## config.mk

```make
export PLATFORM = asap7
export DESIGN_NAME = multicycle_control_unit
export DESIGN_NICKNAME = d
export VERILOG_FILES = /design/src/rtl/multicycle_control_unit.sv
export SDC_FILE = /design/constraint.sdc
export NUM_CORES = 1
export LEC_CHECK = 0
export BUFFER_PORTS_ARGS = -buffer_cell BUFx2_ASAP7_75t_R
export CORE_ASPECT_RATIO = 1.5
export CORE_MARGIN = 1.5
export CORE_UTILIZATION = 55
export CORNER = BC
export DETAILED_ROUTE_END_ITERATION = 10
export PLACE_DENSITY = 0.91
export RECOVER_POWER = 100
export SYNTH_ARGS = -nofsm -noshare
export SYNTH_HDL_FRONTEND = slang
export SYNTH_SLANG_ARGS = --single-unit
```

## constraint.sdc

```tcl
# times in ps, capacitances in fF
create_clock -name clk -period 340 [get_ports clk]
set_clock_uncertainty 5 [all_clocks]
set_input_delay 17 -clock clk [delete_from_list [all_inputs] [get_ports clk]]
set_output_delay 17 -clock clk [all_outputs]
set_load 1 [all_outputs]
```

## src/rtl/multicycle_control_unit.sv

```systemverilog
// Multi-cycle control sequencer: walks each instruction through FETCH/DECODE/EXEC/MEM/WB
// and drives one state's worth of datapath strobes, with memory-wait timeout and illegal-opcode trap.
module multicycle_control_unit #(
    parameter int OPCODE_W       = 3,
    parameter int TIMEOUT_CYCLES = 15,
    parameter int CNT_W          = 16
) (
    input  logic                clk,
    input  logic                rst,
    input  logic [OPCODE_W-1:0] opcode,
    input  logic                instr_valid,
    input  logic                mem_ready,
    input  logic                zero,
    output logic                pc_write,
    output logic                ir_write,
    output logic                reg_dst,
    output logic                jump,
    output logic                branch,
    output logic                mem_read,
    output logic                mem_write,
    output logic                mem_to_reg,
    output logic                alu_src,
    output logic                reg_write,
    output logic [1:0]          alu_op,
    output logic                busy,
    output logic                illegal,
    output logic                timeout,
    output logic                instr_retired,
    output logic [CNT_W-1:0]    retire_count
);
    localparam int                WAIT_W    = $clog2(TIMEOUT_CYCLES + 1);
    localparam logic [WAIT_W-1:0] WAIT_LAST = WAIT_W'(TIMEOUT_CYCLES - 1);

    localparam logic [2:0] OP_NOP  = 3'd0;
    localparam logic [2:0] OP_LW   = 3'd1;
    localparam logic [2:0] OP_SW   = 3'd2;
    localparam logic [2:0] OP_J    = 3'd3;
    localparam logic [2:0] OP_ADD  = 3'd4;
    localparam logic [2:0] OP_ADDI = 3'd5;
    localparam logic [2:0] OP_SUB  = 3'd6;
    localparam logic [2:0] OP_BEQ  = 3'd7;

    typedef enum logic [2:0] {
        S_IDLE, S_FETCH, S_DECODE, S_EXEC, S_MEM, S_WB, S_TRAP
    } state_t;

    state_t             r_state;
    state_t             w_next;
    // Only the low three bits are kept: any opcode with upper bits set traps in DECODE.
    logic [2:0]         r_op_q;
    logic [WAIT_W-1:0]  r_wait;
    logic               r_illegal;
    logic               r_timeout;
    logic [CNT_W-1:0]   r_retire_count;
    logic               w_retire;
    logic               w_waiting;
    logic               w_expired;
    logic               w_set_illegal;
    logic               w_set_timeout;
    logic               w_op_illegal;

    assign w_op_illegal  = |(opcode >> 3);
    assign w_waiting     = ((r_state == S_FETCH) || (r_state == S_MEM)) && !mem_ready;
    assign w_expired     = w_waiting && (r_wait == WAIT_LAST);
    assign busy          = (r_state != S_IDLE) && (r_state != S_TRAP);
    assign illegal       = r_illegal;
    assign timeout       = r_timeout;
    assign retire_count  = r_retire_count;
    assign instr_retired = w_retire;

    always_comb begin
        w_next        = r_state;
        w_retire      = 1'b0;
        w_set_illegal = 1'b0;
        w_set_timeout = 1'b0;
        pc_write      = 1'b0;
        ir_write      = 1'b0;
        reg_dst       = 1'b0;
        jump          = 1'b0;
        branch        = 1'b0;
        mem_read      = 1'b0;
        mem_write     = 1'b0;
        mem_to_reg    = 1'b0;
        alu_src       = 1'b0;
        reg_write     = 1'b0;
        alu_op        = 2'b00;
        case (r_state)
            S_IDLE: begin
                if (instr_valid) w_next = S_FETCH;
            end
            S_FETCH: begin
                mem_read = 1'b1;
                if (mem_ready) begin
                    ir_write = 1'b1;
                    pc_write = 1'b1;
                    w_next   = S_DECODE;
                end else if (w_expired) begin
                    w_next        = S_TRAP;
                    w_set_timeout = 1'b1;
                end
            end
            S_DECODE: begin
                if (w_op_illegal) begin
                    w_next        = S_TRAP;
                    w_set_illegal = 1'b1;
                end else if (opcode[2:0] == OP_NOP) begin
                    w_retire = 1'b1;
                end else begin
                    w_next = S_EXEC;
                end
            end
            S_EXEC: begin
                case (r_op_q)
                    OP_ADD, OP_SUB: begin
                        reg_dst = 1'b1;
                        alu_op  = 2'b10;
                        w_next  = S_WB;
                    end
                    OP_ADDI: begin
                        alu_src = 1'b1;
                        alu_op  = 2'b10;
                        w_next  = S_WB;
                    end
                    OP_LW, OP_SW: begin
                        alu_src = 1'b1;
                        w_next  = S_MEM;
                    end
                    OP_J: begin
                        jump     = 1'b1;
                        pc_write = 1'b1;
                        w_retire = 1'b1;
                    end
                    OP_BEQ: begin
                        branch   = 1'b1;
                        alu_op   = 2'b01;
                        pc_write = zero;
                        w_retire = 1'b1;
                    end
                    default: w_retire = 1'b1;
                endcase
            end
            S_MEM: begin
                mem_read  = (r_op_q == OP_LW);
                mem_write = (r_op_q != OP_LW);
                if (mem_ready) begin
                    if (r_op_q == OP_LW) w_next   = S_WB;
                    else                 w_retire = 1'b1;
                end else if (w_expired) begin
                    w_next        = S_TRAP;
                    w_set_timeout = 1'b1;
                end
            end
            S_WB: begin
                reg_write  = 1'b1;
                reg_dst    = (r_op_q == OP_ADD) || (r_op_q == OP_SUB);
                mem_to_reg = (r_op_q == OP_LW);
                w_retire   = 1'b1;
            end
            default: w_next = S_TRAP;
        endcase
        if (w_retire) w_next = instr_valid ? S_FETCH : S_IDLE;
    end

    always_ff @(posedge clk or posedge rst) begin
        if (rst) begin
            r_state        <= S_IDLE;
            r_op_q         <= 3'd0;
            r_wait         <= '0;
            r_illegal      <= 1'b0;
            r_timeout      <= 1'b0;
            r_retire_count <= '0;
        end else begin
            r_state <= w_next;
            if (r_state == S_DECODE) r_op_q <= opcode[2:0];
            // Any fresh entry into FETCH or MEM starts its wait budget from zero.
            if (w_waiting)              r_wait <= r_wait + 1'b1;
            else if (w_next != r_state) r_wait <= '0;
            if (w_set_illegal) r_illegal <= 1'b1;
            if (w_set_timeout) r_timeout <= 1'b1;
            if (w_retire)      r_retire_count <= r_retire_count + 1'b1;
        end
    end
endmodule

```

==> impl_results.md, run 1 <==
* Peak VDD IR at 7.55 mV
* Post-Synthesis Cell Area at 25.5 um2
* CTS Buf Count at 3
* Most frequent cells in the layout: BUFx2, INVx1, DFFASRHQNx1, TIEHIx1, OR3x1
* Synth-to-Final Area Change at 22.5%
* DR vias at 1901
* Clock slew at reported path FFs at 36 ps
* Initial DRC Count at 51
* Fillers at 232
* Most common cell after layout, fill and taps aside: BUFx2
* Final hold vios at 0
* Fmax at 3.37 GHz
* Global-route usage over all layers at 0.0593
* Crit path DAT at 320 ps
* Fin. max-slew vios at 0
* Pin count of the biggest net entering global routing at 28
* Die area at 97.0 um2
* Mapped Cells at 192
* Dominant synthesized flop cell: DFFASRHQNx1
* Post-CTS setup buffer count at 0
* H-tree Lvls at 1
* Non-Filler Instances at 319
* Max incr delay on CP at 66 ps
* P per Cell Area at 20500 mW/mm2
* CTS tree: done
* Gpl congestion at 0.545
* First-pass iteration count of the detailed router at 4
* Slew HR at 0.482
* Worst skew pair latency at 38 ps
* Tmin final at 297 ps
* Layout Nets at 268
* IO Count at 40
* Worst path slowest cell: DFFASRHQNx1
* Die W at 8.56 um
* Post-route ant nets at 0
* Wirelength per Cell at 1.50 um
* CTS sink cnt at 27
* Crit Path Category: flop to flop
* Vias in the first global route at 1767
* YS warnings at 1
* Static leakage at 0.0165 uW
* Synth cell types at 30
* Chip Height at 11.3 um
* Starting Density at 0.571
* Crit-path cells: INVx1, OR3x1, OA211x2, AO211x2, OR5x1, OR4x1, XNOR2x1
* DP Wirelength at 379 um
* Status: complete, no violations
* Fin crit share at 0.873
* Setup TNS at 0 ps
* Synth Register Bits at 27
* DR DRC count at 0
* Synthesized area per cell at 0.133 um2
* Buffers & Inverters on Critical Path at 1
* PortBufs at 38
* Unrepaired setup endpoints after global routing: no
* Clock root buffer: BUFx2
* Gr ovfl total at 0
* Measured slew at the worst slew-check pin at 166 ps
* MaxCap Viol Count at 0
* Critical Path RT at 364 ps
* CP Capture Type: flop
* Top Family by Delay on Critical Path: simple AND/OR/NAND/NOR gates
* Worst setup SP type: flop
* Cts repair resizes at 0
* DP Cell Count at 308
* # rows at 30
* Multi-input gate area at 12.8 um2
* # diodes at 0
* WL final at 477 um
* Sequential share of the synthesized area at 0.402
* Final setup viols at 0
* Avg Vias per Cell at 5.96
* First-pass GRT wire length at 776 um
* Synth async-reset ratio at 1.00
* Core area at 44.6 um2
* Seq. cell area at 10.2 um2
* CP max FO at 9
* Clock buffer depth at 2
* Worst min-delay path category: primary input to flop
* Share of layout cells above drive strength 1 at 0.371
[Yosys cell counts, types with 3 or more instances]
cell,n,share of area
AND2x2,15,0.051
INVx1,30,0.051
XNOR2x2,8,0.050
BUFx3,5,0.017
XNOR2x1,3,0.021
OAI21x1,11,0.050
BUFx2,4,0.011
DFFASRHQNx1,27,0.40
OR3x1,20,0.069
OR2x2,6,0.021
INVx2,3,0.0069
OR4x1,5,0.020
NOR2x1,7,0.024
AO21x1,10,0.034
NAND2x1,5,0.017
AND3x1,9,0.031
OA21x2,5,0.020
OA211x2,5,0.023
[routing by layer]
layer,track usage,wire length [um],vias to the layer above
M7,0,0,-
M6,0,0,0
M5,0.0137,10,0
M4,0.0290,48,12
M3,0.130,251,108
M2,0.114,167,1050
M1,-,-,731
[timing repair]
action / CTS / global route
endpoints found under the hold margin: 4 / 0
setup endpoints to repair: 0 / 0
hold buffers: 7 / 0
[sequential cells by signal (all words and copies together), names as in the netlist]
register,cells
timeout,1
r_state,3
retire_count,16
r_wait,4
r_op_q,3
[tightest hold or removal path, delay by kind of cell]
family | cells | cell delay, ps
AND/OR/NAND/NOR | 1 | 22
AO/OA/AOI/OAI | 1 | 9
buffers and inverters | 1 | 17
[logic make-up (layout without fill, tap and decap cells)]
| group | after synthesis | in the layout | share of synthesized area |
|---|---|---|---|
| other | 2 | 28 | 0.00343 |
| AND/OR/NAND/NOR | 71 | 71 | 0.252 |
| XOR/XNOR | 11 | 11 | 0.0709 |
| flip-flops | 27 | 27 | 0.402 |
| AO/OA/AOI/OAI | 38 | 38 | 0.179 |
| buffers and inverters | 43 | 84 | 0.0927 |
[per-stage QoR]
stage	worst slack [ps]	area [um2]	util	hold WS [ps]	power [uW]
final	43.3	31.2	0.700	6.01	640
after global placement	59.6	30.4	0.682	29.4	585
after CTS	49.7	31.3	0.701	4.78	642
after floorplan	75.9	26.6	-	16.9	528
after global routing	37.9	31.2	0.700	3.55	662
after detailed placement	55.6	30.4	0.682	29.6	589
[layout make-up]
cell class                      count  share of cell area
Multi-Input combinational cell    120               0.410
Sequential cell                    27               0.328
Timing Repair Buffer               47               0.110
Tap cell                           60              0.0560
Inverter                           33              0.0472
Tie cell                           28              0.0392
Clock buffer                        3             0.00700
Clock inverter                      1             0.00280
[worst paths after layout]
| path | cells after the start | endpoint | slack [ps] | start |
|---|---|---|---|---|
| worst min register to register | 1 | timeout$_DFFE_PP0P_ | 32 | timeout$_DFFE_PP0P_ |
| worst max register to register | 7 | retire_count[15]$_DFFE_PP0P_ | 43 | r_state[1]$_DFF_PP0_ |
| worst min-delay path | 3 | timeout$_DFFE_PP0P_ | 6 | mem_ready |
| worst max-delay path | 7 | retire_count[15]$_DFFE_PP0P_ | 43 | r_state[1]$_DFF_PP0_ |
| max in group asynchronous | 2 | retire_count[4]$_DFFE_PP0P_ | 291 | rst |
| min in group asynchronous | 2 | r_op_q[2]$_DFFE_PP0P_ | 9 | rst |
[where the power goes]
group          internal [uW]  leakage (uW)  switching (uW)
sequential               156       0.00316            58.6
clock                   14.3      0.000196            38.2
combinational            196        0.0131             176
total                    367        0.0165             273
Note: power is estimated with default switching activity, not from simulation.
==> run 2: changes to the inputs <==
--- a/config.mk
+++ b/config.mk
@@ -10,8 +10,10 @@
 export CORE_MARGIN = 1.5
 export CORE_UTILIZATION = 55
 export CORNER = BC
+export CTS_CLUSTER_DIAMETER = 50
 export DETAILED_ROUTE_END_ITERATION = 10
-export PLACE_DENSITY = 0.91
+export HOLD_SLACK_MARGIN = 8.0
+export PLACE_DENSITY = 0.92
 export RECOVER_POWER = 100
 export SYNTH_ARGS = -nofsm -noshare
 export SYNTH_HDL_FRONTEND = slang
==> run 2 against run 1 <==
Sequential share of layout area decreased by 0.061 points. Maximum frequency hardly changed. Wire length rose by 5.0%. Power down 0.14%. Design area increased by 0.19%. Setup slack better by 0.18 ps. Combinational power is essentially flat. Die area did not move. Worst hold slack gained 5.0 ps. Critical path type unchanged. Largest cell class unchanged.
==> impl_results.md, run 2 (same netlist as run 1, synthesis figures left out) <==
* Status: complete, no violations
* CTS Buf Count at 3
* Layout Nets at 269
* Setup TNS at 0 ps
* Gpl congestion at 0.545
* Cts repair resizes at 0
* Slew HR at 0.471
* Gr ovfl total at 0
* MaxCap Viol Count at 0
* CP Capture Type: flop
* PortBufs at 38
* GR Util M2 at 0.122
* Fin crit share at 0.872
* Wirelength per Cell at 1.57 um
* Measured slew at the worst slew-check pin at 169 ps
* Crit Path Category: flop to flop
* Clock buffer depth at 2
* H-tree Lvls at 1
* Pin count of the biggest net entering global routing at 28
* Most frequent cells in the layout: BUFx2, INVx1, DFFASRHQNx1, TIEHIx1, OR3x1
* Buffers & Inverters on Critical Path at 1
* Die W at 8.56 um
* Die area at 97.0 um2
* Vias in the first global route at 1820
* Crit Reg-Reg Endpoint: retire_count[15]$_DFFE_PP0P_
* Static leakage at 0.0165 uW
* Reg2Reg Depth at 7
* Fillers at 246
* FF-to-FF setup slack at 44 ps
* CTS sink cnt at 27
* Crit path DAT at 316 ps
* First-pass GRT wire length at 808 um
* Share of layout cells above drive strength 1 at 0.373
* Worst R2R Start: r_state[1]$_DFF_PP0_
* Worst path slowest cell: DFFASRHQNx1
* Final hold vios at 0
* DP Worst Slack at 54.7 ps
* Avg Vias per Cell at 6.05
* Most common cell after layout, fill and taps aside: BUFx2
* M3 GRT Util at 0.140
* Global-route usage over all layers at 0.0624
* DR DRC count at 0
* IO Count at 40
* Core area at 44.6 um2
* Initial DRC Count at 28
* Peak VDD IR at 8.45 mV
* Tmin final at 296 ps
* Worst setup SP type: flop
* Final setup margin at 43.5 ps
* Top Usage Layer GRT: M3
* Synth-to-Final Area Change at 22.8%
* GR Util M4 at 0.0229
* CTS tree: done
* # rows at 30
* Clock root buffer: BUFx2
* Chip Height at 11.3 um
* Clock slew at reported path FFs at 32 ps
* # diodes at 0
* Max incr delay on CP at 64 ps
* Fin. max-slew vios at 0
* Worst min-delay path category: primary input to asynchronous set/reset pin
* Unrepaired setup endpoints after global routing: no
* DP Wirelength at 401 um
* CTS Hold Bufs at 8
* WL final at 501 um
* Max FFs per register at 16
* CP max FO at 9
* Post-CTS setup buffer count at 0
* First-pass iteration count of the detailed router at 2
* Post-route ant nets at 0
* Final setup viols at 0
* Crit-path cells: INVx1, OR3x1, OA211x2, AO211x2, OR5x1, OR4x1, XNOR2x1
* DR vias at 1937
* Fmax at 3.37 GHz
* Critical Path RT at 359 ps
* Worst skew pair latency at 37 ps
* Top Family by Delay on Critical Path: simple AND/OR/NAND/NOR gates
* P per Cell Area at 20400 mW/mm2
* Starting Density at 0.571
==> run 2: cell count changes in the layout (fill, tap and decap cells not counted), sizes merged <==
cell / previous run / this run
BUF: 50 / 52
INV: 34 / 33
==> run 2: cell type report <==
type | count | area, um2 | area share
tie | 28 | 1.22 | 0.0391
timing repair buffer | 48 | 3.51 | 0.112
inverter | 33 | 1.47 | 0.0471
multi-input combinational | 120 | 12.8 | 0.409
clock buffer | 4 | 0.292 | 0.00932
sequential | 27 | 10.2 | 0.327
tap | 60 | 1.75 | 0.0559
==> run 2: power breakdown <==
part	leakage, uW	internal (uW)	switching (uW)
logic	0.0132	197	178
clock network	0.000174	15.9	34.9
registers	0.00316	156	57.7
==> run 2: worst max-delay path by stage <==
stage / from / end / depth (start not counted)
finish: r_state[1]$_DFF_PP0_ / retire_count[15]$_DFFE_PP0P_ / 7
detailed placement: r_state[0]$_DFF_PP0_ / retire_count[15]$_DFFE_PP0P_ / 7
floorplan: r_state[0]$_DFF_PP0_ / retire_count[15]$_DFFE_PP0P_ / 8
CTS: r_state[0]$_DFF_PP0_ / retire_count[15]$_DFFE_PP0P_ / 7
global route: r_state[1]$_DFF_PP0_ / retire_count[15]$_DFFE_PP0P_ / 7
global placement: r_state[0]$_DFF_PP0_ / retire_count[15]$_DFFE_PP0P_ / 7
==> run 2: stage by stage <==
stage               hold slack, ps  cells  total power, uW  utilization  instance area [um2]
floorplan                     16.9    218              528            -                 26.6
global placement              29.5    308              585        0.682                 30.4
detailed placement            29.5    308              590        0.682                 30.4
CTS                           10.2    320              641        0.702                 31.3
global route                  9.77    320              662        0.701                 31.3
finish                        11.0    320              639        0.701                 31.3
==> run 2: layer usage <==
metal | up-vias | wire length (um)
M7 | - | 0
M3 | 123 | 271
M4 | 17 | 49
M1 | 735 | -
M2 | 1062 | 166
M6 | 0 | 0
M5 | 0 | 13
==> run 3: changes to the inputs <==
--- a/config.mk
+++ b/config.mk
@@ -5,15 +5,15 @@
 export SDC_FILE = /design/constraint.sdc
 export NUM_CORES = 1
 export LEC_CHECK = 0
-export BUFFER_PORTS_ARGS = -buffer_cell BUFx2_ASAP7_75t_R
 export CORE_ASPECT_RATIO = 1.5
 export CORE_MARGIN = 1.5
-export CORE_UTILIZATION = 55
+export CORE_UTILIZATION = 40
 export CORNER = BC
 export CTS_CLUSTER_DIAMETER = 50
 export DETAILED_ROUTE_END_ITERATION = 10
+export DONT_BUFFER_PORTS = 1
 export HOLD_SLACK_MARGIN = 8.0
-export PLACE_DENSITY = 0.92
+export PLACE_DENSITY = 0.68
 export RECOVER_POWER = 100
 export SYNTH_ARGS = -nofsm -noshare
 export SYNTH_HDL_FRONTEND = slang
==> run 3 against run 2 <==
Worst hold slack worse by 1.9 ps. Sequential share of layout area is 1.9 points higher. Largest cell class unchanged. Power is 4.0% lower. Design area is 5.4% lower. Die area is 25% higher. Setup slack better by 2.0 ps.
==> impl_results.md, run 3 (same netlist as run 1, synthesis figures left out) <==
* Status: complete, no violations
* Fin. max-slew vios at 0
* CTS sink cnt at 27
* WL final at 499 um
* Global-route usage over all layers at 0.0505
* Static leakage at 0.0147 uW
* Post-route ant nets at 0
* Clock slew at reported path FFs at 36 ps
* CP Capture Type: flop
* Total power at 613 uW
* Placed Area at 28.1 um2
* CTS Buf Count at 3
* Cts repair resizes at 0
* Post-CTS setup buffer count at 0
* First-pass GRT wire length at 799 um
* P per Cell Area at 20700 mW/mm2
* DP Wirelength at 384 um
* H-tree Lvls at 1
* Final setup viols at 0
* Worst setup SP type: flop
* Fillers at 332
* Fmax at 3.40 GHz
* Worst min-delay path category: primary input to flop
* Peak VDD IR at 3.48 mV
* Max FFs per register at 16
* Gpl congestion at 0.541
* Worst skew pair latency at 39 ps
* Wirelength per Cell at 1.65 um
* IO Count at 40
* Vias in the first global route at 1659
* Final core utilization at 0.484
* Most frequent cells in the layout: INVx1, DFFASRHQNx1, TIEHIx1
* # rows at 35
* Die area at 122 um2
* Initial DRC Count at 72
* Crit Path Category: flop to flop
* Multi-input gate area at 12.8 um2
* DR DRC count at 0
* CTS tree: done
* Unrepaired setup endpoints after global routing: no
* Slew HR at 0.477
* Most common cell after layout, fill and taps aside: INVx1
* Clock buffer depth at 2
* Tmin final at 294 ps
* Avg Vias per Cell at 5.91
* Fin crit share at 0.866
* Measured slew at the worst slew-check pin at 167 ps
* CP max FO at 9
* Die W at 9.52 um
* Setup TNS at 0 ps
* Share of layout cells above drive strength 1 at 0.296
* Layout Nets at 242
* PortBufs at 0
* DR vias at 1792
* Crit path DAT at 315 ps
* Pin count of the biggest net entering global routing at 28
* Non-Filler Instances at 303
* Starting Density at 0.416
* # diodes at 0
* Chip Height at 12.8 um
* Final hold vios at 0
* Worst hold path depth at 4
* Seq. cell area at 10.2 um2
* Synth-to-Final Area Change at 16.2%
* Design area at 29.6 um2
* Gr ovfl total at 0
* MaxCap Viol Count at 0
* Core area at 61.2 um2
* First-pass iteration count of the detailed router at 2
* Clock root buffer: BUFx2
* Reg2Reg Depth at 7
* DP Cell Count at 281
* Critical Path RT at 361 ps
-- run 3: cell count changes in the layout (fill, tap and decap cells not counted) --
cell | before | now
BUFx2 | 51 | 23
INVx1 | 31 | 32
INVx2 | 2 | 1
INVx4 | 0 | 1
-- run 3: critical path: stages, from the launching register on --
cell,delay (ps)
DFFASRHQNx1,64
INVx1,27
OR3x1,30
OA211x2,32
AO211x2,26
OR5x1,51
OR4x1,35
XNOR2x1,10
-- run 3: final timing paths --
path | start | end | slack, ps
worst max-delay path | r_state[1]$_DFF_PP0_ | retire_count[15]$_DFFE_PP0P_ | 46
worst min-delay path | instr_valid | r_state[0]$_DFF_PP0_ | 9
worst max register to register | r_state[1]$_DFF_PP0_ | retire_count[15]$_DFFE_PP0P_ | 46
worst min register to register | timeout$_DFFE_PP0P_ | timeout$_DFFE_PP0P_ | 33
max in group asynchronous | rst | r_state[1]$_DFF_PP0_ | 292
min in group asynchronous | rst | retire_count[9]$_DFFE_PP0P_ | 10
-- run 3: metal layers --
layer / vias up / track usage / wire (um)
M7: - / 0 / 0
M6: 0 / 0 / 0
M5: 0 / 0.0169 / 19
M4: 24 / 0.0207 / 49
M3: 113 / 0.107 / 258
M2: 975 / 0.101 / 171
M1: 680 / - / -
-- run 3: cell type report --
cell class / instances / share of cell area
flip-flops and latches: 27 / 0.346
multi-input cells: 120 / 0.432
inverters: 33 / 0.0492
repair buffers: 21 / 0.0522
tie cells: 28 / 0.0414
well taps: 70 / 0.0689
clock inverters: 1 / 0.00295
clock buffers: 3 / 0.00739
-- run 3: through the flow --
step	setup slack, ps	hold slack, ps
final	45.5	9.13
after global routing	38.5	10.2
after CTS	55.2	8.20
after detailed placement	61.3	17.2
after global placement	64.3	17.1
after floorplan	75.9	16.9
-- run 3: what timing repair did --
item / 4_1_cts / 5_1_grt
endpoints found under the setup margin: 0 / 0
hold endpoints to repair: 38 / 1
hold buffers: 17 / 1
-- run 3: power breakdown --
group	total [uW]	internal, uW	switching [uW]	leakage, uW
Combinational	352	177	175	0.0113
Sequential	208	156	51.5	0.00316
Clock	53.6	14.4	39.3	0.000196
Total	613	348	265	0.0147
